**src/rtl/pg_seq_ctrl.sv**
```systemverilog
// pg_seq_ctrl: power-gating sequencer for a switch-level gated logic domain.
// Orders isolation clamps, retention save/restore strobes and the PMOS header
// gate. The gated cells must never drive undefined values into always-on logic.
//
// Ports:
//   clk_i       rising-edge clock
//   rst_n_i     synchronous active-low reset (forces ACTIVE, domain powered)
//   pwr_req_i   level request: 1 = powered, 0 = gated
//   rail_ok_i   virtual-VDD good from the gated rail
//   pwr_ack_o   level acknowledge, follows pwr_req_i once a sequence completes
//   hdr_gate_o  PMOS header gate: 0 = header on, 1 = header off
//   iso_en_o    isolation clamp enable
//   save_o      one-cycle retention save strobe
//   restore_o   one-cycle retention restore strobe
//   busy_o      high while a sleep/wake sequence is in flight
module pg_seq_ctrl #(
    parameter int ISO_CYCLES   = 2,
    parameter int DRAIN_CYCLES = 4,
    parameter int WAKE_CYCLES  = 8
) (
    input  logic clk_i,
    input  logic rst_n_i,
    input  logic pwr_req_i,
    input  logic rail_ok_i,
    output logic pwr_ack_o,
    output logic hdr_gate_o,
    output logic iso_en_o,
    output logic save_o,
    output logic restore_o,
    output logic busy_o
);

    localparam int MAX_ID = (ISO_CYCLES > DRAIN_CYCLES) ? ISO_CYCLES : DRAIN_CYCLES;
    localparam int MAX_C  = (MAX_ID > WAKE_CYCLES) ? MAX_ID : WAKE_CYCLES;
    localparam int CW     = $clog2(MAX_C) + 1;

    // Counter load values: a state lasting N cycles loads N-1 and leaves at 0.
    localparam logic [CW-1:0] ISO_LD   = CW'(ISO_CYCLES - 1);
    localparam logic [CW-1:0] DRAIN_LD = CW'(DRAIN_CYCLES - 1);
    localparam logic [CW-1:0] WAKE_LD  = CW'(WAKE_CYCLES - 1);

    localparam logic [2:0] S_ACTIVE     = 3'd0;
    localparam logic [2:0] S_ISOLATE    = 3'd1;
    localparam logic [2:0] S_SAVE       = 3'd2;
    localparam logic [2:0] S_POWER_DOWN = 3'd3;
    localparam logic [2:0] S_OFF        = 3'd4;
    localparam logic [2:0] S_POWER_UP   = 3'd5;
    localparam logic [2:0] S_RESTORE    = 3'd6;
    localparam logic [2:0] S_DEISOLATE  = 3'd7;

    logic [2:0]    state_q, state_d;
    logic [CW-1:0] cnt_q, cnt_d;
    logic          hdr_q, hdr_d;
    logic          iso_q, iso_d;
    logic          save_q, save_d;
    logic          rest_q, rest_d;
    logic          ack_q, ack_d;
    logic          busy_q, busy_d;

    logic cnt_zero;
    assign cnt_zero = (cnt_q == '0);

    // Next state. pwr_req_i is only looked at in ACTIVE and OFF, so a request
    // that toggles mid-sequence is never acted on until the sequence finishes.
    always_comb begin
        state_d = state_q;
        cnt_d   = cnt_q;
        case (state_q)
            S_ACTIVE: begin
                if (!pwr_req_i) begin
                    state_d = S_ISOLATE;
                    cnt_d   = ISO_LD;
                end
            end
            S_ISOLATE: begin
                if (cnt_zero) state_d = S_SAVE;
                else          cnt_d   = cnt_q - 1'b1;
            end
            S_SAVE: begin
                state_d = S_POWER_DOWN;
                cnt_d   = DRAIN_LD;
            end
            S_POWER_DOWN: begin
                if (cnt_zero) state_d = S_OFF;
                else          cnt_d   = cnt_q - 1'b1;
            end
            S_OFF: begin
                if (pwr_req_i) begin
                    state_d = S_POWER_UP;
                    cnt_d   = WAKE_LD;
                end
            end
            S_POWER_UP: begin
                // rail_ok_i is untrusted until the minimum wake time elapses;
                // after that, wait on it indefinitely.
                if (!cnt_zero)      cnt_d   = cnt_q - 1'b1;
                else if (rail_ok_i) state_d = S_RESTORE;
            end
            S_RESTORE: begin
                state_d = S_DEISOLATE;
                cnt_d   = ISO_LD;
            end
            S_DEISOLATE: begin
                if (cnt_zero) state_d = S_ACTIVE;
                else          cnt_d   = cnt_q - 1'b1;
            end
            default: begin
                state_d = S_ACTIVE;
                cnt_d   = '0;
            end
        endcase
    end

    // Outputs are decoded from the next state and registered, so they change
    // on the same edge as the state and are glitch-free.
    always_comb begin
        hdr_d  = 1'b0;
        iso_d  = 1'b1;
        save_d = 1'b0;
        rest_d = 1'b0;
        ack_d  = 1'b0;
        busy_d = 1'b1;
        case (state_d)
            S_ISOLATE:    ack_d = 1'b1;
            S_SAVE:       begin save_d = 1'b1; ack_d = 1'b1; end
            S_POWER_DOWN: begin hdr_d = 1'b1; ack_d = 1'b1; end
            S_OFF:        begin hdr_d = 1'b1; busy_d = 1'b0; end
            S_POWER_UP:   begin end
            S_RESTORE:    rest_d = 1'b1;
            S_DEISOLATE:  begin end
            default:      begin iso_d = 1'b0; ack_d = 1'b1; busy_d = 1'b0; end
        endcase
    end

    always_ff @(posedge clk_i) begin
        if (!rst_n_i) begin
            state_q <= S_ACTIVE;
            cnt_q   <= '0;
            hdr_q   <= 1'b0;
            iso_q   <= 1'b0;
            save_q  <= 1'b0;
            rest_q  <= 1'b0;
            ack_q   <= 1'b1;
            busy_q  <= 1'b0;
        end else begin
            state_q <= state_d;
            cnt_q   <= cnt_d;
            hdr_q   <= hdr_d;
            iso_q   <= iso_d;
            save_q  <= save_d;
            rest_q  <= rest_d;
            ack_q   <= ack_d;
            busy_q  <= busy_d;
        end
    end

    assign hdr_gate_o = hdr_q;
    assign iso_en_o   = iso_q;
    assign save_o     = save_q;
    assign restore_o  = rest_q;
    assign pwr_ack_o  = ack_q;
    assign busy_o     = busy_q;

endmodule

```
**config.mk**
```make
export PLATFORM = ihp-sg13g2
export DESIGN_NAME = pg_seq_ctrl
export DESIGN_NICKNAME = d
export VERILOG_FILES = /design/src/rtl/pg_seq_ctrl.sv
export SDC_FILE = /design/constraint.sdc
export NUM_CORES = 1
export LEC_CHECK = 0
export BUFFER_PORTS_ARGS = -buffer_cell sg13g2_buf_2
export CAP_MARGIN = 20
export CELL_PAD_IN_SITES_DETAIL_PLACEMENT = 1
export CELL_PAD_IN_SITES_GLOBAL_PLACEMENT = 1
export CORE_AREA = 22 22 85 88
export CTS_CLUSTER_DIAMETER = 30
export DETAILED_ROUTE_END_ITERATION = 7
export DIE_AREA = 0 0 107 110
export PLACE_DENSITY = 0.65
export SLEW_MARGIN = 20
export SYNTH_ARGS = -nofsm -noshare
export SYNTH_HDL_FRONTEND = slang
export SYNTH_SLANG_ARGS = --single-unit
```
**constraint.sdc**
```tcl
create_clock -name clk_i -period 0.9 [get_ports clk_i]
set_input_delay 0.09 -clock clk_i [delete_from_list [all_inputs] [get_ports clk_i]]
set_output_delay 0.09 -clock clk_i [all_outputs]
set_load 0.05 [all_outputs]
```
==> qor.txt, run 1 <==
CLOCKING
--------------------------------------------------------------------------------------------------
Max Buffers Root-to-Sink                                                                         2
Clock latency on the worst-skew pair                                                       0.17 ns
H-tree depth                                                                                     1
CTS tree                                                                                      done
Clock sink count                                                                                13
Total CTS buffers                                                                                3
CTS hold repair buffers                                                                          0
Clock transition time at the flip-flop clock pins of the worst setup and hold paths        0.07 ns
Clock root cell                                                                              buf_2

GLOBAL ROUTING
--------------------------------------------------------------------------------------------------
Number of antenna violations at the first check in global routing                                0
Number of global-route vias before repair                                                      543
Top Usage Layer GRT                                                                         Metal2
Metal3 track demand over resource                                                            4.30%
Total GRT Usage                                                                              2.49%
Pin count of the biggest net entering global routing                                             9
Global Route Metal2 Usage                                                                    5.80%
Leftover overflow at the end of global routing                                                   0
First-pass GRT wire length                                                                 3240 um
GR Util Metal4                                                                                  0%

TIMING
--------------------------------------------------------------------------------------------------
Pins over their fanout limit                                                                     0
Highest attainable clock frequency                                                        1.13 GHz
Relative slew slack                                                                          93.9%
Share of the clock period used by the worst path                                             98.3%
Worst clock skew                                                                        0.00939 ns
Min cycle time layout                                                                     0.885 ns
Transition at the pin with the smallest max-transition slack                              0.152 ns
RSZ-0062 raised after global routing                                                          true
Endpoints failing setup                                                                          0
Hold Worst Slack                                                                         0.0879 ns
Count of endpoints failing hold in the final timing report                                       0
Final number of max-transition violations                                                        0

CRITICAL PATH
--------------------------------------------------------------------------------------------------
Kind of launch point of the worst setup path                                             flip-flop
Peak fanout along the critical path                                                              5
Endpoint of the most critical register-to-register path                               pwr_ack_o$_SDFF_PN1_
Register-to-Register Path Depth                                                                  4
Arr. time, crit path                                                                       0.94 ns
Category of the most critical setup path                                                   reg2reg
Worst setup path start                                                                state_q[1]$_SDFF_PN0_
Critical path required time                                                                0.96 ns
Type of element capturing the critical path                                              flip-flop
Startpoint of the most critical register-to-register path                             state_q[1]$_SDFF_PN0_
Worst R2R Setup Slack                                                                      0.02 ns

PLACED DESIGN
--------------------------------------------------------------------------------------------------
Number of placed cells counting well taps                                                       93
Count of buffers from port buffering                                                             9
Final GP Congestion                                                                          0.464
Placed wire-length estimate                                                                1470 um

SYNTHESIS
--------------------------------------------------------------------------------------------------
Most numerous cell in the Yosys netlist                                                   dfrbpq_1
Flops & latches, synth                                                                          13
Synthesized area per cell                                                                17.9 um^2
Main flop type after synthesis                                                            dfrbpq_1
Area contributors post-synth                                                          dfrbpq_1 (56%), nand2_1 (5.1%), nor2b_1 (4.8%), o21ai_1 (4.0%), a21oi_1 (3.2%)
Commonest cells in the synthesized netlist                                            dfrbpq_1 (13), nand2_1 (8), nor2b_1 (6), o21ai_1 (5), a21oi_1 (4)
Post-synthesis cell type with the largest combined area                                   dfrbpq_1
Share of synthesized area occupied by flip-flops and latches                                 55.6%
Cell count after synthesis                                                                      64
Number of different library cells in the post-synthesis netlist                                 23
Area share of the largest cell type after synthesis                                          55.6%
Synth Cell Area                                                                          1140 um^2
Number of synthesis warnings                                                                     1

LAYOUT
--------------------------------------------------------------------------------------------------
Register area                                                                             642 um^2
# diodes                                                                                         0
Share of final-layout standard cells stronger than drive strength 1                          24.5%
Layout-stage area growth over the synthesis result                                           26.9%
Filler instances                                                                               308
Number of nets in the layout                                                                   107
Multi-input gate area                                                                     475 um^2
Fin cells                                                                                      102

WORST HOLD PATH
--------------------------------------------------------------------------------------------------
Worst hold path stage count                                                                      2
Hold endpoint                                                                         restore_o$_SDFF_PN0_
Startpoint of the tightest hold check path                                               rail_ok_i
Worst hold path type                                                                        in2reg

FLOORPLANNING
--------------------------------------------------------------------------------------------------
Total Die Area                                                                          11800 um^2
I/O pin count                                                                                   10
Die X                                                                                       107 um
Std cell rows                                                                                   17
Die height                                                                                  110 um
Tap cell count                                                                                   0
Initial cell density of the core                                                             28.3%
Core outline area                                                                        4040 um^2

ROUTE
--------------------------------------------------------------------------------------------------
Count of TritonRoute iterations in the first routing pass                                        4
Via total after detailed routing                                                               509
Initial DRC Count                                                                               15
Routed length per instance                                                                 20.2 um
Sum of routed wire length over all layers                                                  2060 um
Post-route DRC violation count                                                                   0
Post-route ant nets                                                                              0
Number of vias per cell                                                                       4.99

JOB
--------------------------------------------------------------------------------------------------
Number of max-cap violations                                                                     0

POWER
--------------------------------------------------------------------------------------------------
Peak ir drop on the vdd network                                                            5.28 mV
Leakage component of the power                                                            0.155 uW
Power per Cell Area                                                                   1220 nW/um^2

OUTCOME
--------------------------------------------------------------------------------------------------
Result of the run                                                                        completed

[per-stage QoR]
step	instance area (um^2)	worst slack, ns	total power [uW]	util [%]	TNS, ns
finish	1450	0.0154	1770	36.0	0
global route	1450	-0.0675	1880	36.0	-0.273
CTS	1410	0.00909	1750	35.0	0
detailed placement	1360	-0.00155	1530	33.7	-0.00254
global placement	1360	-0.0144	1530	33.7	-0.0158
floorplan	1230	0.0221	1390	-	0
[layout by cell type (no fill, tap or decap), types with 2 or more instances in the layout]
cell      count
buf_2        16
tiehi        13
buf_1        11
dfrbpq_1     10
nand2_1       7
nor2b_1       5
o21ai_1       5
a21oi_1       4
nor2_1        3
nand2b_1      3
inv_1         3
dfrbpq_2      3
nor3_2        2
nand3_1       2
mux2_1        2
and2_1        2
a21o_1        2
[critical path, cell delays in order, from the launching register on]
cell and delay, ns:
dfrbpq_1 0.25, buf_2 0.13, nand3_1 0.15, xor2_1 0.15, nand2b_1 0.10
[logic make-up after synthesis]
kind of cell | count (synthesis) | synth area share [%]
flip-flops | 13 | 55.6
AND/OR/NAND/NOR | 31 | 25.0
buffers and inverters | 4 | 3.65
AO/OA/AOI/OAI | 12 | 10.6
other | 1 | 0.634
XOR/XNOR | 1 | 1.27
multiplexers | 2 | 3.17
[power breakdown]
| part | total (uW) | switching, uW | internal [uW] |
|---|---|---|---|
| clock | 187 | 116 | 70.5 |
| combinational | 588 | 318 | 270 |
| sequential | 999 | 53.0 | 946 |
| total | 1770 | 487 | 1290 |
[area by class of cell]
cell class	count	area share (%)
inverters	2	0.749
repair buffers	24	13.6
clock inverters	1	0.375
tie cells	13	6.49
multi-input cells	46	32.7
clock buffers	3	1.87
flip-flops and latches	13	44.2
[what timing repair did]
action,CTS,global route
endpoints found under the setup margin,4,8
pin swaps,2,6
gates resized for setup,2,5
setup buffers,2,3
[sequential cells by signal, indices dropped and copies added, names as in the netlist]
name        count
state_q         3
restore_o       1
save_o          1
busy_o          1
pwr_ack_o       1
hdr_gate_o      1
cnt_q           4
iso_en_o        1
[per-layer routing]
layer   wire (um)  share of wire (%)
Metal5          0                  0
Metal4          0                  0
Metal3        881                 43
Metal2       1180                 57
[worst max-delay path by stage]
| stage | endpoint | depth (start not counted) |
|---|---|---|
| floorplan | state_q[1]$_SDFF_PN0_ | 5 |
| global placement | save_o$_SDFF_PN0_ | 5 |
| detailed placement | state_q[1]$_SDFF_PN0_ | 4 |
| CTS | state_q[1]$_SDFF_PN0_ | 4 |
| global route | pwr_ack_o$_SDFF_PN1_ | 4 |
| finish | pwr_ack_o$_SDFF_PN1_ | 4 |
Power figures use the tool's default switching activity.
==> run 2, diff against run 1 <==
--- a/config.mk
+++ b/config.mk
@@ -14,6 +14,7 @@
 export DETAILED_ROUTE_END_ITERATION = 7
 export DIE_AREA = 0 0 107 110
 export PLACE_DENSITY = 0.65
+export RECOVER_POWER = 50
 export SLEW_MARGIN = 20
 export SYNTH_ARGS = -nofsm -noshare
 export SYNTH_HDL_FRONTEND = slang
==> qor.txt, run 2 (synthesis results as in run 1) <==
LAYOUT
--------------------------------------------------------------------------------------------------
Fin cells                                                                                      102   unchanged
Layout-stage area growth over the synthesis result                                           26.1%   was 26.9%
Commonest non-fill, non-tap cell in the layout                                               buf_1   was buf_2
Number of nets in the layout                                                                   107   unchanged
Most frequent cells in the layout                                                     buf_1 (16), tiehi (13), buf_2 (11)   was buf_2 (16), tiehi (13), buf_1 (11)
Share of final-layout standard cells stronger than drive strength 1                          19.6%   was 24.5%
# diodes                                                                                         0   unchanged
Filler instances                                                                               305   was 308
Largest register by flop count                                                               cnt_q   unchanged
Top Registers                                                                         cnt_q (4), state_q (3)   unchanged
Post-route cell area                                                                     1440 um^2   was 1450 um^2
Max FFs per register                                                                             4   unchanged

CRITICAL PATH
--------------------------------------------------------------------------------------------------
Worst R2R Setup Slack                                                                      0.02 ns   about the same
Worst setup path start                                                                state_q[1]$_SDFF_PN0_   unchanged
Startpoint of the most critical register-to-register path                             state_q[1]$_SDFF_PN0_   unchanged
Register-to-Register Path Depth                                                                  4   unchanged
Arr. time, crit path                                                                       0.94 ns   about the same
Type of element capturing the critical path                                              flip-flop   unchanged
Endpoint of the most critical register-to-register path                               pwr_ack_o$_SDFF_PN1_   unchanged
Kind of launch point of the worst setup path                                             flip-flop   unchanged
Slowest cell on the critical path                                                         dfrbpq_1   unchanged
Crit. path cell count                                                                            4   unchanged
Critical path required time                                                                0.96 ns   about the same
Category of the most critical setup path                                                   reg2reg   unchanged
Critical path buffer and inverter count                                                          1   unchanged
Endpoint of the worst setup timing path                                               pwr_ack_o$_SDFF_PN1_   unchanged
Peak fanout along the critical path                                                              5   unchanged
CP top delay family                                                                     flip-flops   unchanged
Peak per-stage delay on the critical path                                                  0.25 ns   about the same
Cells along the critical path                                                         buf_2 -> nand3_1 -> xor2_1 -> nand2b_1   unchanged

TIMING
--------------------------------------------------------------------------------------------------
Relative slew slack                                                                          91.1%   was 93.9%
Transition at the pin with the smallest max-transition slack                              0.224 ns   was 0.152 ns
Worst clock skew                                                                        0.00942 ns   was 0.00939 ns
RSZ-0062 raised after global routing                                                          true   unchanged
Highest attainable clock frequency                                                        1.13 GHz   about the same
Min cycle time layout                                                                     0.885 ns   about the same
Pins over their fanout limit                                                                     0   unchanged
Count of endpoints failing hold in the final timing report                                       0   unchanged
Share of the clock period used by the worst path                                             98.3%   about the same
Final number of max-transition violations                                                        0   unchanged
Endpoints failing setup                                                                          0   unchanged

FLOORPLANNING
--------------------------------------------------------------------------------------------------
I/O pin count                                                                                   10   unchanged
Initial cell density of the core                                                             28.3%   unchanged
Tap cell count                                                                                   0   unchanged
Std cell rows                                                                                   17   unchanged
Total Die Area                                                                          11800 um^2   unchanged
Die X                                                                                       107 um   unchanged
Die height                                                                                  110 um   unchanged
Core outline area                                                                        4040 um^2   unchanged

ROUTE
--------------------------------------------------------------------------------------------------
Number of vias per cell                                                                       5.05   was 4.99
Initial DRC Count                                                                               15   unchanged
Post-route ant nets                                                                              0   unchanged
Via total after detailed routing                                                               515   was 509
Sum of routed wire length over all layers                                                  2050 um   was 2060 um
Routed length per instance                                                                 20.1 um   was 20.2 um
Post-route DRC violation count                                                                   0   unchanged
Count of TritonRoute iterations in the first routing pass                                        4   unchanged

PLACED DESIGN
--------------------------------------------------------------------------------------------------
Number of placed cells counting well taps                                                       93   unchanged
Final GP Congestion                                                                          0.464   unchanged
Area of placed instances                                                                 1360 um^2   unchanged
Placed wire-length estimate                                                                1470 um   unchanged
Count of buffers from port buffering                                                             9   unchanged

CLOCKING
--------------------------------------------------------------------------------------------------
Clock root cell                                                                              buf_2   unchanged
Total CTS buffers                                                                                3   unchanged
Max Buffers Root-to-Sink                                                                         2   unchanged
Clock sink count                                                                                13   unchanged
Clock transition time at the flip-flop clock pins of the worst setup and hold paths        0.07 ns   about the same
Clock latency on the worst-skew pair                                                       0.17 ns   about the same
CTS hold repair buffers                                                                          0   unchanged
H-tree depth                                                                                     1   unchanged
CTS tree                                                                                      done   unchanged

POWER
--------------------------------------------------------------------------------------------------
Net switching power figure                                                                  486 uW   was 487 uW
Switching power as a share of total power                                                    27.5%   about the same
Share of total power in combinational logic                                                  32.9%   was 33.2%
Part of the power in the clock network                                                       10.6%   was 10.5%
Internal power contribution                                                                1280 uW   was 1290 uW
Power per Cell Area                                                                   1220 nW/um^2   about the same
Peak ir drop on the vdd network                                                            5.26 mV   was 5.28 mV
Leakage component of the power                                                            0.156 uW   was 0.155 uW
Sequential cell fraction of total power                                                      56.5%   was 56.3%

JOB
--------------------------------------------------------------------------------------------------
Number of max-cap violations                                                                     0   unchanged

GLOBAL ROUTING
--------------------------------------------------------------------------------------------------
Total GRT Usage                                                                              2.49%   unchanged
GR Util Metal4                                                                                  0%   unchanged
Pin count of the biggest net entering global routing                                             9   unchanged
Top Usage Layer GRT                                                                         Metal2   unchanged
Metal3 track demand over resource                                                            4.30%   unchanged
Number of antenna violations at the first check in global routing                                0   unchanged
Global Route Metal2 Usage                                                                    5.80%   unchanged
Leftover overflow at the end of global routing                                                   0   unchanged
First-pass GRT wire length                                                                 3240 um   unchanged
Number of global-route vias before repair                                                      543   unchanged

OUTCOME
--------------------------------------------------------------------------------------------------
Result of the run                                                                        completed   unchanged

WORST HOLD PATH
--------------------------------------------------------------------------------------------------
Worst hold path type                                                                        in2reg   unchanged
Startpoint of the tightest hold check path                                               rail_ok_i   unchanged

run 2: cell types whose count changed in the layout (fill, tap and decap cells not counted):
cell   before  now
buf_2      16   11
buf_1      11   16
run 2: metal layers:
layer,share of wire [%],routed length (um),vias to the layer above
Metal4,0,0,0
Metal5,0,0,-
Metal2,57,1170,229
Metal1,-,-,286
Metal3,43,886,0
run 2: metrics by stage:
step	total power [uW]	TNS [ns]	util, %	worst slack [ns]	hold WS (ns)
CTS	1750	0	35.0	0.00909	0.0698
finish	1760	0	35.7	0.0152	0.0880
detailed placement	1530	-0.00254	33.7	-0.00155	0.258
global placement	1530	-0.0158	33.7	-0.0144	0.259
global route	1870	-0.273	35.7	-0.0675	0.0728
floorplan	1390	0	-	0.0221	0.184
run 2: repair_timing:
action                                  in CTS  in global routing
setup buffers                                2                  3
resized for setup                            2                  5
endpoints found under the setup margin       4                  8
hold endpoints to repair                     0                  0
pin swaps                                    2                  6
run 2: final cells by class:
type	count	area (um^2)	area share [%]
tie cells	13	94.3	6.53
multi-input cells	46	475	32.9
clock inverters	1	5.44	0.377
clock buffers	3	27.2	1.88
repair buffers	24	189	13.1
inverters	2	10.9	0.754
flip-flops and latches	13	642	44.5
run 2: power by group through the flow:
stage,Combinational (uW),Clock (uW),Sequential [uW]
2_1_floorplan,309,0,1090
3_3_place_gp,524,0,1010
3_5_place_dp,526,0,1010
4_1_cts,556,204,991
5_1_grt,641,225,1010
6_report,580,187,998
run 2: worst min-delay path by stage:
stage,end,slack (ns),cells past startpoint
2_1_floorplan,restore_o$_SDFF_PN0_,0.18,1
3_3_place_gp,restore_o$_SDFF_PN0_,0.26,2
3_5_place_dp,restore_o$_SDFF_PN0_,0.26,2
4_1_cts,restore_o$_SDFF_PN0_,0.07,2
5_1_grt,restore_o$_SDFF_PN0_,0.07,2
6_report,restore_o$_SDFF_PN0_,0.09,2
run 2: worst reg2reg max path: stages, from the launching register on:
cell      delay (ns)
dfrbpq_1        0.25
buf_2           0.13
nand3_1         0.15
xor2_1          0.15
nand2b_1        0.10
==> run 3, diff against run 2 <==
--- a/config.mk
+++ b/config.mk
@@ -13,6 +13,7 @@
 export CTS_CLUSTER_DIAMETER = 30
 export DETAILED_ROUTE_END_ITERATION = 7
 export DIE_AREA = 0 0 107 110
+export MAX_ROUTING_LAYER = Metal4
 export PLACE_DENSITY = 0.65
 export RECOVER_POWER = 50
 export SLEW_MARGIN = 20
==> qor.txt, run 3 (synthesis results as in run 1) <==
CRITICAL PATH
--------------------------------------------------------------------------------------------------
Startpoint of the most critical register-to-register path                             cnt_q[2]$_SDFFE_PN0P_   was state_q[1]$_SDFF_PN0_
Kind of launch point of the worst setup path                                             flip-flop   unchanged
Endpoint of the most critical register-to-register path                               pwr_ack_o$_SDFF_PN1_   unchanged
Worst R2R Setup Slack                                                                      0.01 ns   was 0.02 ns
Peak fanout along the critical path                                                              4   was 5
Register-to-Register Path Depth                                                                  4   unchanged
Type of element capturing the critical path                                              flip-flop   unchanged
Arr. time, crit path                                                                       0.95 ns   was 0.94 ns
Category of the most critical setup path                                                   reg2reg   unchanged
Critical path required time                                                                0.96 ns   about the same

LAYOUT
--------------------------------------------------------------------------------------------------
Most frequent cells in the layout                                                     buf_1 (16), tiehi (13), buf_2 (11)   unchanged
# diodes                                                                                         0   unchanged
Layout-stage area growth over the synthesis result                                           26.1%   unchanged
Number of nets in the layout                                                                   107   unchanged
Commonest non-fill, non-tap cell in the layout                                               buf_1   unchanged
Filler instances                                                                               305   unchanged
Post-route cell area                                                                     1440 um^2   unchanged
Top Registers                                                                         cnt_q (4), state_q (3)   unchanged
Max FFs per register                                                                             4   unchanged
Share of final-layout standard cells stronger than drive strength 1                          19.6%   unchanged
Largest register by flop count                                                               cnt_q   unchanged

CLOCKING
--------------------------------------------------------------------------------------------------
Clock transition time at the flip-flop clock pins of the worst setup and hold paths        0.08 ns   was 0.07 ns
Clock root cell                                                                              buf_2   unchanged
H-tree depth                                                                                     1   unchanged
Clock latency on the worst-skew pair                                                       0.18 ns   was 0.17 ns
CTS hold repair buffers                                                                          0   unchanged
Clock sink count                                                                                13   unchanged
Max Buffers Root-to-Sink                                                                         2   unchanged
Total CTS buffers                                                                                3   unchanged
CTS tree                                                                                      done   unchanged

PLACED DESIGN
--------------------------------------------------------------------------------------------------
Dpl ws                                                                                 -0.00155 ns   unchanged
Placed wire-length estimate                                                                1470 um   unchanged
Area of placed instances                                                                 1360 um^2   unchanged
Final GP Congestion                                                                          0.567   was 0.464
Count of buffers from port buffering                                                             9   unchanged

GLOBAL ROUTING
--------------------------------------------------------------------------------------------------
Number of global-route vias before repair                                                      550   was 543
Number of antenna violations at the first check in global routing                                0   unchanged
Total GRT Usage                                                                              3.50%   was 2.49%
First-pass GRT wire length                                                                 3250 um   was 3240 um
Pin count of the biggest net entering global routing                                             9   unchanged
Leftover overflow at the end of global routing                                                   0   unchanged

TIMING
--------------------------------------------------------------------------------------------------
Worst clock skew                                                                        0.00910 ns   was 0.00942 ns
Pins over their fanout limit                                                                     0   unchanged
Final number of max-transition violations                                                        0   unchanged
Highest attainable clock frequency                                                        1.13 GHz   about the same
RSZ-0062 raised after global routing                                                          true   unchanged
Min cycle time layout                                                                     0.888 ns   was 0.885 ns
Relative slew slack                                                                          91.1%   unchanged
Post-route setup slack                                                                   0.0124 ns   was 0.0152 ns
Transition at the pin with the smallest max-transition slack                              0.224 ns   unchanged
Count of endpoints failing hold in the final timing report                                       0   unchanged
Endpoints failing setup                                                                          0   unchanged
Share of the clock period used by the worst path                                             98.6%   was 98.3%

WORST HOLD PATH
--------------------------------------------------------------------------------------------------
Startpoint of the tightest hold check path                                               rail_ok_i   unchanged
Worst hold path type                                                                        in2reg   unchanged
Worst hold path stage count                                                                      2   unchanged
Hold endpoint                                                                         restore_o$_SDFF_PN0_   unchanged

ROUTE
--------------------------------------------------------------------------------------------------
Count of TritonRoute iterations in the first routing pass                                        4   unchanged
Post-route DRC violation count                                                                   0   unchanged
Highest routed metal layer                                                                  Metal3   unchanged
Routed wl Metal3                                                                            891 um   was 886 um
Post-route ant nets                                                                              0   unchanged
Metal4 WL                                                                                     0 um   unchanged
Total routed wire length on the Metal2 layer                                               1170 um   about the same
Via total after detailed routing                                                               514   was 515
Sum of routed wire length over all layers                                                  2070 um   was 2050 um
Number of vias per cell                                                                       5.04   was 5.05
Routed length per instance                                                                 20.2 um   was 20.1 um
Initial DRC Count                                                                               28   was 15

POWER
--------------------------------------------------------------------------------------------------
Leakage component of the power                                                            0.156 uW   unchanged
Power per Cell Area                                                                   1230 nW/um^2   was 1220 nW/um^2
Peak ir drop on the vdd network                                                            5.24 mV   was 5.26 mV

FLOORPLANNING
--------------------------------------------------------------------------------------------------
Tap cell count                                                                                   0   unchanged
I/O pin count                                                                                   10   unchanged
Die X                                                                                       107 um   unchanged
Core outline area                                                                        4040 um^2   unchanged
Initial cell density of the core                                                             28.3%   unchanged
Total Die Area                                                                          11800 um^2   unchanged
Std cell rows                                                                                   17   unchanged
Die height                                                                                  110 um   unchanged

JOB
--------------------------------------------------------------------------------------------------
Number of max-cap violations                                                                     0   unchanged

OUTCOME
--------------------------------------------------------------------------------------------------
Result of the run                                                                        completed   unchanged

[run 3: cell counts in the layout (fill, tap and decap cells not counted)]
Identical to the previous run, type by type.
[run 3: worst max-delay path: stages, from the launching register on]
cell	delay, ns
dfrbpq_2	0.21
nor3_2	0.15
nand3_1	0.17
xor2_1	0.15
nand2b_1	0.10
[run 3: worst max-delay path by stage]
| stage | endpoint | startpoint | depth (start not counted) |
|---|---|---|---|
| after floorplan | state_q[1]$_SDFF_PN0_ | state_q[0]$_SDFF_PN0_ | 5 |
| final | pwr_ack_o$_SDFF_PN1_ | cnt_q[2]$_SDFFE_PN0P_ | 4 |
| after detailed placement | state_q[1]$_SDFF_PN0_ | cnt_q[1]$_SDFFE_PN0P_ | 4 |
| after global placement | save_o$_SDFF_PN0_ | cnt_q[1]$_SDFFE_PN0P_ | 5 |
| after CTS | state_q[1]$_SDFF_PN0_ | cnt_q[0]$_SDFFE_PN0P_ | 4 |
| after global routing | pwr_ack_o$_SDFF_PN1_ | cnt_q[2]$_SDFFE_PN0P_ | 4 |
[run 3: layer usage]
layer	GRT usage, %	up-vias
Metal1	-	286
Metal2	6.00	228
Metal3	4.27	0
Metal4	0	0
Metal5	-	-
[run 3: cell type report]
type | instances | area (um^2) | share of cell area [%]
Sequential cell | 13 | 642 | 44.5
Multi-Input combinational cell | 46 | 475 | 32.9
Timing Repair Buffer | 24 | 189 | 13.1
Tie cell | 13 | 94.3 | 6.53
Clock buffer | 3 | 27.2 | 1.88
Inverter | 2 | 10.9 | 0.754
Clock inverter | 1 | 5.44 | 0.377
[run 3: power by group]
part	total (uW)	switching (uW)	internal, uW
Clock	191	120	70.6
Combinational	581	319	263
Sequential	999	53.5	945
Total	1770	492	1280
[run 3: repair_timing]
action,CTS,global route
endpoints found under the setup margin,4,8
hold endpoints to repair,0,0
pin swaps,2,6
setup buffers,2,3
resized for setup,2,5
[run 3: metrics by stage]
step | setup TNS, ns | instances | util, % | power [uW] | hold WS [ns]
after global placement | -0.0158 | 93 | 33.7 | 1530 | 0.259
after CTS | 0 | 99 | 35.0 | 1750 | 0.0698
after global routing | -0.335 | 102 | 35.7 | 1880 | 0.0695
after floorplan | 0 | 76 | - | 1390 | 0.184
after detailed placement | -0.00254 | 93 | 33.7 | 1530 | 0.258
final | 0 | 102 | 35.7 | 1770 | 0.0875
